<file path="config.mk">
export PLATFORM = asap7
export DESIGN_NAME = uart_tx_fifo
export DESIGN_NICKNAME = d
export VERILOG_FILES = /design/src/rtl/uart_tx_fifo.sv
export SDC_FILE = /design/constraint.sdc
export NUM_CORES = 1
export LEC_CHECK = 0
export ABC_AREA = 0
export ABC_CLOCK_PERIOD_IN_PS = 300
export BUFFER_PORTS_ARGS = -buffer_cell BUFx2_ASAP7_75t_R
export CELL_PAD_IN_SITES_DETAIL_PLACEMENT = 1
export CELL_PAD_IN_SITES_GLOBAL_PLACEMENT = 2
export CORE_MARGIN = 2
export CORE_UTILIZATION = 42
export CORNER = BC
export CTS_CLUSTER_DIAMETER = 20
export CTS_CLUSTER_SIZE = 16
export DETAILED_ROUTE_END_ITERATION = 16
export GPL_TIMING_DRIVEN = 0
export PLACE_DENSITY_LB_ADDON = 0.05
export SYNTH_ARGS = -nofsm -noshare
export SYNTH_HDL_FRONTEND = slang
export SYNTH_SLANG_ARGS = --single-unit
</file>
<file path="constraint.sdc">
# times in ps, capacitances in fF
create_clock -name clk -period 300 [get_ports clk]
set_input_delay 15 -clock clk [delete_from_list [all_inputs] [get_ports clk]]
set_output_delay 15 -clock clk [all_outputs]
set_load 10 [all_outputs]
</file>
<file path="src/rtl/uart_tx_fifo.sv">
// uart_tx_fifo: byte queue and frame sequencer feeding the UART transmitter.
//   Host pushes bytes into a circular FIFO. Each byte is framed as
//   {stop=1, data[7:0], start=0} and handed to the transmitter one frame at a
//   time over the tx_en / tx_Busy / tx_Done handshake.
//
// Handshake semantics (host side and transmitter side):
//   - wr_en is a one-cycle push request. It is accepted when the FIFO is not
//     full, or when it is full and a pop happens in the same cycle. Otherwise
//     the byte is dropped and overflow is set.
//   - A pop happens only on the IDLE->SEND transition: FIFO not empty and
//     tx_Busy low. txin_data is loaded on that edge and is then held until
//     the next such edge.
//   - tx_en is high for exactly the SEND state. tx_Done (a one-cycle pulse)
//     completes the frame from SEND or WAIT_DONE, and sent pulses once for it.
//     tx_Done seen in IDLE is ignored.
//
// Optional feature macro: UART_TXQ_DROP_CNT_EN
//   When defined, adds drop_cnt[7:0], a saturating count of dropped pushes,
//   and overflow becomes (drop_cnt != 0).
//
// state_dbg encoding: 2'd0 IDLE, 2'd1 SEND, 2'd2 WAIT_DONE.
module uart_tx_fifo #(
   parameter int DEPTH = 16,
   parameter int AW    = 4
) (
   input  logic          clk,
   input  logic          fifo_rst,
   input  logic          wr_en,
   input  logic [7:0]    wr_data,
   output logic          full,
   output logic          empty,
   output logic [AW:0]   count,
   output logic          overflow,
   output logic          tx_en,
   output logic [9:0]    txin_data,
   input  logic          tx_Busy,
   input  logic          tx_Done,
   output logic          sent,
`ifdef UART_TXQ_DROP_CNT_EN
   output logic [7:0]    drop_cnt,
`endif
   output logic [1:0]    state_dbg
);

   typedef enum logic [1:0] {
      S_IDLE      = 2'd0,
      S_SEND      = 2'd1,
      S_WAIT_DONE = 2'd2
   } state_e;

   localparam logic [AW:0]   FULL_COUNT = (AW+1)'(DEPTH);
   localparam logic [AW:0]   CNT_ONE    = (AW+1)'(1);
   localparam logic [AW-1:0] PTR_ONE    = AW'(1);
   localparam logic [9:0]    IDLE_LINE  = 10'h3FF;

   // storage
   logic [7:0]    mem_q [DEPTH];

   // state
   state_e        state_q,   state_d;
   logic [AW-1:0] wr_ptr_q,  wr_ptr_d;
   logic [AW-1:0] rd_ptr_q,  rd_ptr_d;
   logic [AW:0]   count_q,   count_d;
   logic          full_q,    full_d;
   logic          empty_q,   empty_d;
   logic          tx_en_q,   tx_en_d;
   logic [9:0]    txin_q,    txin_d;
   logic          sent_q,    sent_d;
`ifdef UART_TXQ_DROP_CNT_EN
   logic [7:0]    drop_cnt_q, drop_cnt_d;
`else
   logic          overflow_q, overflow_d;
`endif

   // per-cycle FIFO events
   logic          pop;
   logic          push;
   logic          drop;

   // Decide this cycle's pop, accepted push and dropped push.
   always_comb begin
      pop  = (state_q == S_IDLE) && !empty_q && !tx_Busy;
      push = wr_en && (!full_q || pop);
      drop = wr_en && full_q && !pop;
   end

   // Next-state for pointers, occupancy, flags, framer FSM and its outputs.
   always_comb begin
      wr_ptr_d = wr_ptr_q;
      rd_ptr_d = rd_ptr_q;
      count_d  = count_q;
      state_d  = state_q;
      txin_d   = txin_q;
      sent_d   = 1'b0;
`ifdef UART_TXQ_DROP_CNT_EN
      drop_cnt_d = drop_cnt_q;
      if (drop && (drop_cnt_q != 8'hFF)) begin
         drop_cnt_d = drop_cnt_q + 8'd1;
      end
`else
      overflow_d = overflow_q | drop;
`endif

      if (push) begin
         wr_ptr_d = wr_ptr_q + PTR_ONE;
      end
      if (pop) begin
         rd_ptr_d = rd_ptr_q + PTR_ONE;
      end

      // Simultaneous push and pop leaves the occupancy unchanged.
      case ({push, pop})
         2'b10:   count_d = count_q + CNT_ONE;
         2'b01:   count_d = count_q - CNT_ONE;
         default: count_d = count_q;
      endcase
      full_d  = (count_d == FULL_COUNT);
      empty_d = (count_d == '0);

      case (state_q)
         S_IDLE: begin
            if (pop) begin
               txin_d  = {1'b1, mem_q[rd_ptr_q], 1'b0};
               state_d = S_SEND;
            end
         end
         S_SEND: begin
            // A fast transmitter may finish before ever raising tx_Busy.
            if (tx_Done) begin
               state_d = S_IDLE;
               sent_d  = 1'b1;
            end else if (tx_Busy) begin
               state_d = S_WAIT_DONE;
            end
         end
         S_WAIT_DONE: begin
            if (tx_Done) begin
               state_d = S_IDLE;
               sent_d  = 1'b1;
            end
         end
         default: begin
            state_d = S_IDLE;
         end
      endcase

      tx_en_d = (state_d == S_SEND);
   end

   // Register all control state; reset abandons the queue and any frame.
   always_ff @(posedge clk) begin
      if (fifo_rst) begin
         state_q  <= S_IDLE;
         wr_ptr_q <= '0;
         rd_ptr_q <= '0;
         count_q  <= '0;
         full_q   <= 1'b0;
         empty_q  <= 1'b1;
         tx_en_q  <= 1'b0;
         txin_q   <= IDLE_LINE;
         sent_q   <= 1'b0;
`ifdef UART_TXQ_DROP_CNT_EN
         drop_cnt_q <= 8'd0;
`else
         overflow_q <= 1'b0;
`endif
      end else begin
         state_q  <= state_d;
         wr_ptr_q <= wr_ptr_d;
         rd_ptr_q <= rd_ptr_d;
         count_q  <= count_d;
         full_q   <= full_d;
         empty_q  <= empty_d;
         tx_en_q  <= tx_en_d;
         txin_q   <= txin_d;
         sent_q   <= sent_d;
`ifdef UART_TXQ_DROP_CNT_EN
         drop_cnt_q <= drop_cnt_d;
`else
         overflow_q <= overflow_d;
`endif
      end
   end

   // Write accepted bytes into storage; the read for a same-cycle pop sees
   // the old contents, so push-while-full at rd_ptr is safe.
   always_ff @(posedge clk) begin
      if (!fifo_rst && push) begin
         mem_q[wr_ptr_q] <= wr_data;
      end
   end

   assign full      = full_q;
   assign empty     = empty_q;
   assign count     = count_q;
   assign tx_en     = tx_en_q;
   assign txin_data = txin_q;
   assign sent      = sent_q;
   assign state_dbg = state_q;
`ifdef UART_TXQ_DROP_CNT_EN
   assign drop_cnt  = drop_cnt_q;
   assign overflow  = (drop_cnt_q != 8'd0);
`else
   assign overflow  = overflow_q;
`endif

endmodule

</file>
==> results.md, run 1 <==
CTS:
- The clock drives 156 sinks.
- Counting the buffers created by CTS gives 17.
- CTS built an H-tree with a depth of 4.
- Clock-pin slew was measured on the worst setup and hold paths at 15 ps.
- The clock network latency to the later pin of the worst-skew pair is 63 ps.
- The longest clock path from root to sink contains 2 buffers.
- The tree is rooted in a BUFx4_ASAP7_75t_R.
- The clock tree from TritonCTS is built.

STA:
- The final max-slew violation count is 0.
- The final cycle utilization of the critical path is 0.8762.
- The final count of negative-setup-slack endpoints is 0.
- In this run the tightest slew margin relative to its limit is 0.7473.
- Setup repair after global routing left no endpoint under its margin.
- The maximum clock rate is 3804 MHz.
- The worst path needs 262.9 ps of the cycle, external delays included.
- The final setup skew is 4.920 ps.
- The number of hold violations in the final report is 0.
- For the final routed database, the setup TNS stands at 0 ps.
- The slew at the pin closest to its max-slew limit is between 80 and 90 ps.
- Final hold analysis gives a worst-case slack of 1.025 ps.

Routing:
- The number of antenna-violating nets in the routed design is 0.
- The violation count after the first detailed-routing iteration is 147.
- For this block, wires on M2 add up to 1152 um.
- Before antenna repair, the detailed router went through 4 iterations.
- Dividing the detail-routed via count by the number of cells gives 7.264.
- After detailed routing, the average wire length per cell comes to about 2.6 um.
- The routed wire length is approximately 2800 um.
- The routed layout has 7,801 vias.
- The DRC violation count after routing is 0.
- The routed wire length on M3 is 1468 um.
- The total length of routed M4 wires is 139 um.

Floorplanning:
- The placeable core area is between 200 and 300 sq um.
- The floorplan step defined a die boundary enclosing 416.2 sq um.
- In this run the horizontal extent of the chip is 20.40 um.
- 35 I/O pins were placed.
- The die is 20.40 um tall.
- The starting utilization of the core area is 0.4276.
- The floorplan has 60 rows.

Global route:
- The number of global-route vias before repair is 7,441.
- The total congestion overflow after global routing is 0.
- The maximum number of pins on one net before global-route repair is 17.
- The first global-routing pass estimated about 4200 um of wire.
- The global routing usage summed across all routing layers is 0.08163.

Cells and area:
- The share of layout cells above drive strength 1 is 0.4371.
- Measured on the finished design, the core utilization comes to 0.4834.
- The number of diodes is 0.
- Relative to the synthesized area, the layout overhead comes to 13.06%.
- The layout net count is 955.

Critical path:
- STA classifies the critical path endpoint as a flip-flop.
- The maximum fanout encountered on the critical timing path is 6.
- The worst register-to-register path begins at state_dbg[0].
- The required time of the critical path is 352 ps.
- By startpoint and endpoint, the worst setup path is classified as flip-flop to flip-flop.
- STA classifies the critical path startpoint as a flip-flop.
- The data arrival time at the worst-slack endpoint is around 310 ps.
- In this run the worst setup path begins at state_dbg[0].

Power:
- The total power is 0.002411 W.
- The share of total power dissipated in the clock network is 0.357.
- Power spread over the standard cell area amounts to 18,880 nW/um^2.
- Cell internal power was estimated by the tool at 0.001709 W.
- The net switching fraction of the power is 0.2912.
- The part of the total power dissipated in combinational logic is 0.230.
- The static leakage power is 95.98 nW.
- Of the total power, registers draw 0.413.
- The net switching power figure is 0.0007021 W.
- Across the VDD grid, the largest voltage drop is 0.007331 V.

Yosys:
- After synthesis, the largest family of logic cells by area is compound AO/OA/AOI/OAI gates.
- The share of Yosys cell area claimed by the top area cell type is 0.4027.
- The yosys synthesis warning count is 1.
- The predominant post-synthesis flop cell is DFFHQNx1_ASAP7_75t_R.
- After synthesis, the cell types taking the most area are DFFHQNx1_ASAP7_75t_R 40%, NAND2x1_ASAP7_75t_R 16%, OA21x2_ASAP7_75t_R 13%, OA211x2_ASAP7_75t_R 6.3%, BUFx12f_ASAP7_75t_R 3.7%.
- Counting flops and latches in the post-synthesis netlist gives 156.
- The fraction of registers with async set/reset is 0.
- The parity-gate share of the synthesized area counting xor and xnor cells is 0.009938.
- The post-synthesis cell type count is 35.
- Synthesis produced a netlist with a net count of 873.
- Of the total synthesized cell area, the portion taken by AND, OR, NAND and NOR gates is 0.2263.
- The adder-cell area share of the yosys netlist is 0.001807.
- The area fraction in compound gates after synthesis came to 0.2324.
- The mean cell area of the mapped netlist is 0.1315 sq um.
- The largest total area in the synthesized netlist belongs to DFFHQNx1_ASAP7_75t_R.
- The synthesized cell area is around 110 sq um.
- The cell count after synthesis is 859.
- The share of the Yosys chip area taken by registers is 0.4027.
- The most frequent cell after synthesis is NAND2x1_ASAP7_75t_R.
- The commonest cells after synthesis are 201 x NAND2x1_ASAP7_75t_R, 156 x DFFHQNx1_ASAP7_75t_R, 139 x OA21x2_ASAP7_75t_R.

Run status:
- The run finished with clean final reports.

Placed design:
- The count of port buffers added during placement is 32.
- Detailed placement finished with a half-perimeter wire length of around 2000 um.
- The routability-driven placement congestion ratio is 0.5759.

Hold path:
- The startpoint of the worst hold path is wr_data[2].
- The tightest min-delay check is of the primary input to flip-flop type.

Flow run:
- The max-cap check violation count is 0.
[sequential cells by signal (all words and copies together) (netlist names)]
name / count
wr_ptr_q: 4
count: 5
sent: 1
mem_q: 128
txin_data: 9
state_dbg: 2
overflow: 1
empty: 1
full: 1
rd_ptr_q: 4
[power by group through the flow]
| stage | clock network [W] | registers, W | logic, W |
|---|---|---|---|
| 6_report | 0.000861 | 0.000995 | 0.000555 |
| 4_1_cts | 0.000867 | 0.000996 | 0.000556 |
| 3_5_place_dp | 0 | 0.00102 | 0.000544 |
| 2_1_floorplan | 0 | 0.00101 | 0.000466 |
| 5_1_grt | 0.000890 | 0.00100 | 0.000577 |
| 3_3_place_gp | 0 | 0.00102 | 0.000539 |
[metal layers]
metal  track usage  up-vias  part of all wire
M2          0.1794     4487              0.41
M4         0.01728       30             0.050
M6               0        0                 0
M1               -     3013                 -
M5         0.01389        0             0.016
M7               0        -                 0
M3          0.1816      271              0.52
[final cells by class]
cell class / instances / area [sq um]
Fill cell: 1727 / 136.5
Multi-Input combinational cell: 534 / 53.14
Sequential cell: 156 / 45.49
Buffer: 75 / 10.09
Clock buffer: 23 / 5.016
Timing Repair Buffer: 63 / 4.593
Inverter: 93 / 4.199
Tap cell: 120 / 3.499
Clock inverter: 9 / 1.648
Tie cell: 1 / 0.04374
[critical path, cell delays in order, from the launching register on]
cell and delay (ps):
DFFHQNx1_ASAP7_75t_R 53, AND2x2_ASAP7_75t_R 25, AND4x1_ASAP7_75t_R 24, BUFx2_ASAP7_75t_R 19, FAx1_ASAP7_75t_R 22, INVx1_ASAP7_75t_R 16, AND3x1_ASAP7_75t_R 23, AO33x2_ASAP7_75t_R 25
AO21x1_ASAP7_75t_R 14, AND5x1_ASAP7_75t_R 30
[final timing paths]
| check | slack (ps) | to | cells past startpoint |
|---|---|---|---|
| setup reg to reg | 37 | full | 9 |
| hold / removal | 1 | mem_q[7][2] | 4 |
| hold reg to reg | 45 | txin_data[0] | 2 |
| setup / recovery | 37 | full | 9 |
[cells by family after synthesis]
family / Yosys count
simple gates: 287
fa+ha+maj: 1
xor+xnor: 7
other cells: 1
compound gates: 239
flops: 156
buf+inv: 168
[repair_timing]
item | 4_1_cts | 5_1_grt
hold buffers | 30 | 1
setup buffers | 0 | 0
resized for setup | 0 | 0
hold endpoints to repair | 61 | 1
[per-stage QoR]
| step | instances | cell area (sq um) | setup slack [ps] |
|---|---|---|---|
| detailed placement | 1011 | 118.8 | 39.70 |
| floorplan | 859 | 113.0 | 53.00 |
| finish | 1074 | 127.7 | 37.13 |
| global placement | 1011 | 118.8 | 43.33 |
| global route | 1074 | 127.7 | 32.86 |
| CTS | 1073 | 127.6 | 40.98 |
[cells in the final DEF, fill, tap and decap left out, types with 10 or more instances in the layout]
| master | netlist | layout |
|---|---|---|
| OA33x2_ASAP7_75t_R | 10 | 10 |
| DFFHQNx1_ASAP7_75t_R | 156 | 156 |
| AND3x1_ASAP7_75t_R | 11 | 11 |
| BUFx2_ASAP7_75t_R | 36 | 100 |
| BUFx10_ASAP7_75t_R | 0 | 16 |
| BUFx6f_ASAP7_75t_R | 21 | 21 |
| OR3x1_ASAP7_75t_R | 21 | 21 |
| AND2x2_ASAP7_75t_R | 16 | 16 |
| OA211x2_ASAP7_75t_R | 61 | 61 |
| BUFx12f_ASAP7_75t_R | 16 | 16 |
| OR4x1_ASAP7_75t_R | 20 | 20 |
| NAND2x1_ASAP7_75t_R | 201 | 201 |
| AO21x1_ASAP7_75t_R | 14 | 14 |
| OA21x2_ASAP7_75t_R | 139 | 139 |
| INVx1_ASAP7_75t_R | 91 | 91 |
Power figures use the tool's default switching activity.
==> inputs of run 2 (changes only) <==
--- a/config.mk
+++ b/config.mk
@@ -7,15 +7,15 @@
 export LEC_CHECK = 0
 export ABC_AREA = 0
 export ABC_CLOCK_PERIOD_IN_PS = 300
-export BUFFER_PORTS_ARGS = -buffer_cell BUFx2_ASAP7_75t_R
 export CELL_PAD_IN_SITES_DETAIL_PLACEMENT = 1
 export CELL_PAD_IN_SITES_GLOBAL_PLACEMENT = 2
 export CORE_MARGIN = 2
-export CORE_UTILIZATION = 42
+export CORE_UTILIZATION = 43
 export CORNER = BC
 export CTS_CLUSTER_DIAMETER = 20
 export CTS_CLUSTER_SIZE = 16
 export DETAILED_ROUTE_END_ITERATION = 16
+export DONT_BUFFER_PORTS = 1
 export GPL_TIMING_DRIVEN = 0
 export PLACE_DENSITY_LB_ADDON = 0.05
 export SYNTH_ARGS = -nofsm -noshare
==> results.md, run 2 (same netlist as run 1, synthesis figures left out) <==
Run status:
- The flow ran to the end, and the final reports show no timing, DRC or antenna violations.

STA:
- The final setup skew was 4.547 ps (-0.3735 ps).
- The total negative slack came to 0 ps (unchanged).
- The final cycle utilization of the critical path is 0.8651 (-0.01111).
- The slew at the pin closest to its max-slew limit was 92.78 ps (+11.92 ps).
- The final max-slew violation count is 0 (unchanged).
- The final count of negative-setup-slack endpoints came to 0 (unchanged).
- The number of hold violations in the final report was 0 (unchanged).
- The worst slew slack as a fraction of its limit is 0.7101 (-0.03725).
- The clock period minus final worst setup slack is 259.5 ps (-3.334 ps).
- The maximum clock rate was 3853 MHz (+1.3%).
- Setup repair after global routing left no endpoint under its margin.
- The final setup slack of the worst path came to 40.47 ps (+3.334 ps).

CTS:
- The H-tree depth is 4 (unchanged).
- The maximum clock path buffer count was 2 (unchanged).
- The number of buffers inserted to repair setup after CTS is 0 (unchanged).
- The clock-pin slew on the worst setup and hold paths is 15 ps (about the same).
- The clock tree from TritonCTS is built.
- The number of buffers created by CTS came to 17 (unchanged).
- The CTS root buffer is BUFx4_ASAP7_75t_R.
- The count of clock tree sinks came to 156 (unchanged).
- The post-cts gate resize count is 0 (unchanged).
- The clock network latency to the later pin of the worst-skew pair is 64 ps (+2 ps).

Critical path:
- The destination of the worst register-to-register timing path is full.
- The worst setup path is captured at a flip-flop.
- The depth of the most critical reg-to-reg path came to 9 (unchanged).
- The category of the most critical setup path is flip-flop to flip-flop.
- The startpoint identified for the worst register-to-register timing path is state_dbg[0].
- The startpoint kind of the worst setup timing path is a flip-flop.
- The minimum setup slack among reg-to-reg paths is 40 ps (+3 ps).
- The required time of the critical path is 353 ps (about the same).
- The maximum fanout encountered on the critical timing path came to 6 (unchanged).
- The data arrival time at the worst-slack endpoint came to 312 ps (-3 ps).

Global route:
- The maximum number of pins on one net before global-route repair came to 17 (unchanged).
- The total congestion overflow after global routing is 0 (unchanged).
- The wire length of the first global-routing pass is 4168 um (about the same).
- The number of global-route vias before repair is 7,370 (-0.95%).
- The global routing usage summed across all routing layers is 0.08245 (+0.0008187).

Routing:
- The routed wire length on M3 was 1461 um (-0.48%).
- The number of vias in the routed layout is 7,712 (-1.1%).
- The vias per cell is 7.275 (+0.16%).
- The detail-routed net length per standard cell is 2.644 um (+1.2%).
- The routed wire length came to 2803 um (-0.14%).
- The number of antenna-violating nets in the routed design is 0 (unchanged).
- The total length of routed M4 wires is 143 um (+2.9%).
- The first-pass detailed-route iteration total is 4 (unchanged).
- The DRC violation count after routing is 0 (unchanged).
- The detailed-routing wirelength on M2 was 1150 um (-0.17%).
- The violation count after the first detailed-routing iteration came to 150 (+2.0%).

Power:
- The largest voltage drop on the vdd net was 0.005979 V (-18%).
- The part of the power in registers came to 0.421 (+0.008).
- The static leakage power is 94.86 nW (-1.2%).
- The relative contribution of the clock network to total power is 0.348 (-0.009).
- The net switching power figure is 0.0006985 W (-0.52%).
- The net switching fraction of the power was 0.2955 (+0.004306).
- The power per cell area is 18,710 nW/um^2 (-0.87%).
- The total power is 0.002364 W (-2.0%).
- The internal power summed over all cells is 0.001665 W (-2.6%).
- The part of the total power dissipated in combinational logic was 0.231 (about the same).

Cells and area:
- The register with the most flip-flops in the final layout is mem_q.
- The final-layout fill cell count came to 1,664 (-3.6%).
- The final standard cell utilization of the core is 0.4911 (+0.007628).
- The flip-flop count of the largest register, all copies and words added came to 128 (unchanged).
- The layout net count is 943 (-1.3%).
- The share of layout cells above drive strength 1 is 0.4299 (-0.007171).
- The library cells used most frequently in the layout, excluding fill and tap cells, are 201 x NAND2x1_ASAP7_75t_R, 156 x DFFHQNx1_ASAP7_75t_R, 139 x OA21x2_ASAP7_75t_R, 91 x INVx1_ASAP7_75t_R, 88 x BUFx2_ASAP7_75t_R.
- The finished layout cell area is 126.3 sq um (-1.1%).
- The synthesis-to-finish area growth is 11.81%.
- The most frequent standard cell in the layout excluding fill and tap cells is NAND2x1_ASAP7_75t_R.
- The number of diodes is 0 (unchanged).

Floorplanning:
- The overall die area is 408.4 sq um (-1.9%).
- The height of the die is 20.21 um (-0.94%).
- The boundary pin count was 35 (unchanged).
- The die span in x is 20.21 um (-0.94%).
- The starting utilization of the core area came to 0.4392 (+0.01161).
- The placement row count is 59 (-1.7%).
- The placeable core area was 257.2 sq um (-2.6%).

Placed design:
- The count of port buffers added during placement is 0 (-100%).
- The placement-stage worst setup slack is 38.22 ps (-1.478 ps).
- The HPWL after detailed placement came to 2052 um (-0.31%).
- The cell area after placement is 116.4 sq um (-2.0%).
- The routability-driven placement congestion ratio is 0.5920 (+2.8%).

Hold path:
- The cell depth of the worst min-delay path is 4 (unchanged).
- The startpoint of the worst hold path is wr_data[7].
- The type of the tightest min-delay check is primary input to flip-flop.
- The worst hold path terminates at mem_q[0][7].

Flow run:
- The max-cap check violation count was 0 (unchanged).
## run 2: changes by cell type in the layout (fill, tap and decap cells not counted)
cell                      change
BUFx2_ASAP7_75t_R            -12
BUFx12_ASAP7_75t_R            -2
INVx3_ASAP7_75t_R             +2
BUFx4f_ASAP7_75t_R            +1
CKINVDCx5p33_ASAP7_75t_R      -1
INVx5_ASAP7_75t_R             -1
INVx8_ASAP7_75t_R             +1
## run 2: worst max-delay path by stage
stage | startpoint | end | slack [ps]
floorplan | state_dbg[0] | full | 53
finish | state_dbg[0] | full | 40
global placement | state_dbg[0] | full | 41
CTS | state_dbg[0] | full | 39
detailed placement | state_dbg[0] | full | 38
global route | state_dbg[0] | full | 31
## run 2: power groups by stage
stage                     registers [W]  logic, W  clock network (W)
after global placement          0.00102  0.000518                  0
after floorplan                 0.00101  0.000466                  0
after global routing            0.00100  0.000568           0.000850
final                          0.000995  0.000545           0.000823
after CTS                      0.000996  0.000547           0.000831
after detailed placement        0.00102  0.000522                  0
## run 2: area by class of cell
cell class,instances,area (sq um),share of cell area
Inverter,93,4.199,0.03324
Timing Repair Buffer,51,3.718,0.02944
Buffer,75,10.09,0.07988
Tie cell,1,0.04374,0.0003463
Sequential cell,156,45.49,0.3602
Multi-Input combinational cell,534,53.14,0.4208
Clock inverter,10,1.516,0.01201
Tap cell,118,3.441,0.02724
Clock buffer,22,4.666,0.03694
## run 2: worst max-delay path, stage by stage (launching register included)
cell	delay [ps]
DFFHQNx1_ASAP7_75t_R	52
AND2x2_ASAP7_75t_R	25
AND4x1_ASAP7_75t_R	22
BUFx2_ASAP7_75t_R	19
FAx1_ASAP7_75t_R	21
INVx1_ASAP7_75t_R	17
AND3x1_ASAP7_75t_R	23
AO33x2_ASAP7_75t_R	26
AO21x1_ASAP7_75t_R	14
AND5x1_ASAP7_75t_R	30
## run 2: through the flow
step	instances	hold WS [ps]
6_report	1060	0.6989
5_1_grt	1060	0.2034
4_1_cts	1059	0.2485
3_5_place_dp	977	15.14
3_3_place_gp	977	14.99
2_1_floorplan	859	14.46
## run 2: what timing repair did
item / in CTS / in global routing
hold buffers: 50 / 1
endpoints found under the setup margin: 0 / 0
endpoints found under the hold margin: 146 / 1
## run 2: layer usage
layer  track usage  part of all wire
M3          0.1822              0.52
M4         0.01630             0.051
M5         0.01567             0.016
M6               0                 0
M2          0.1817              0.41
M7               0                 0
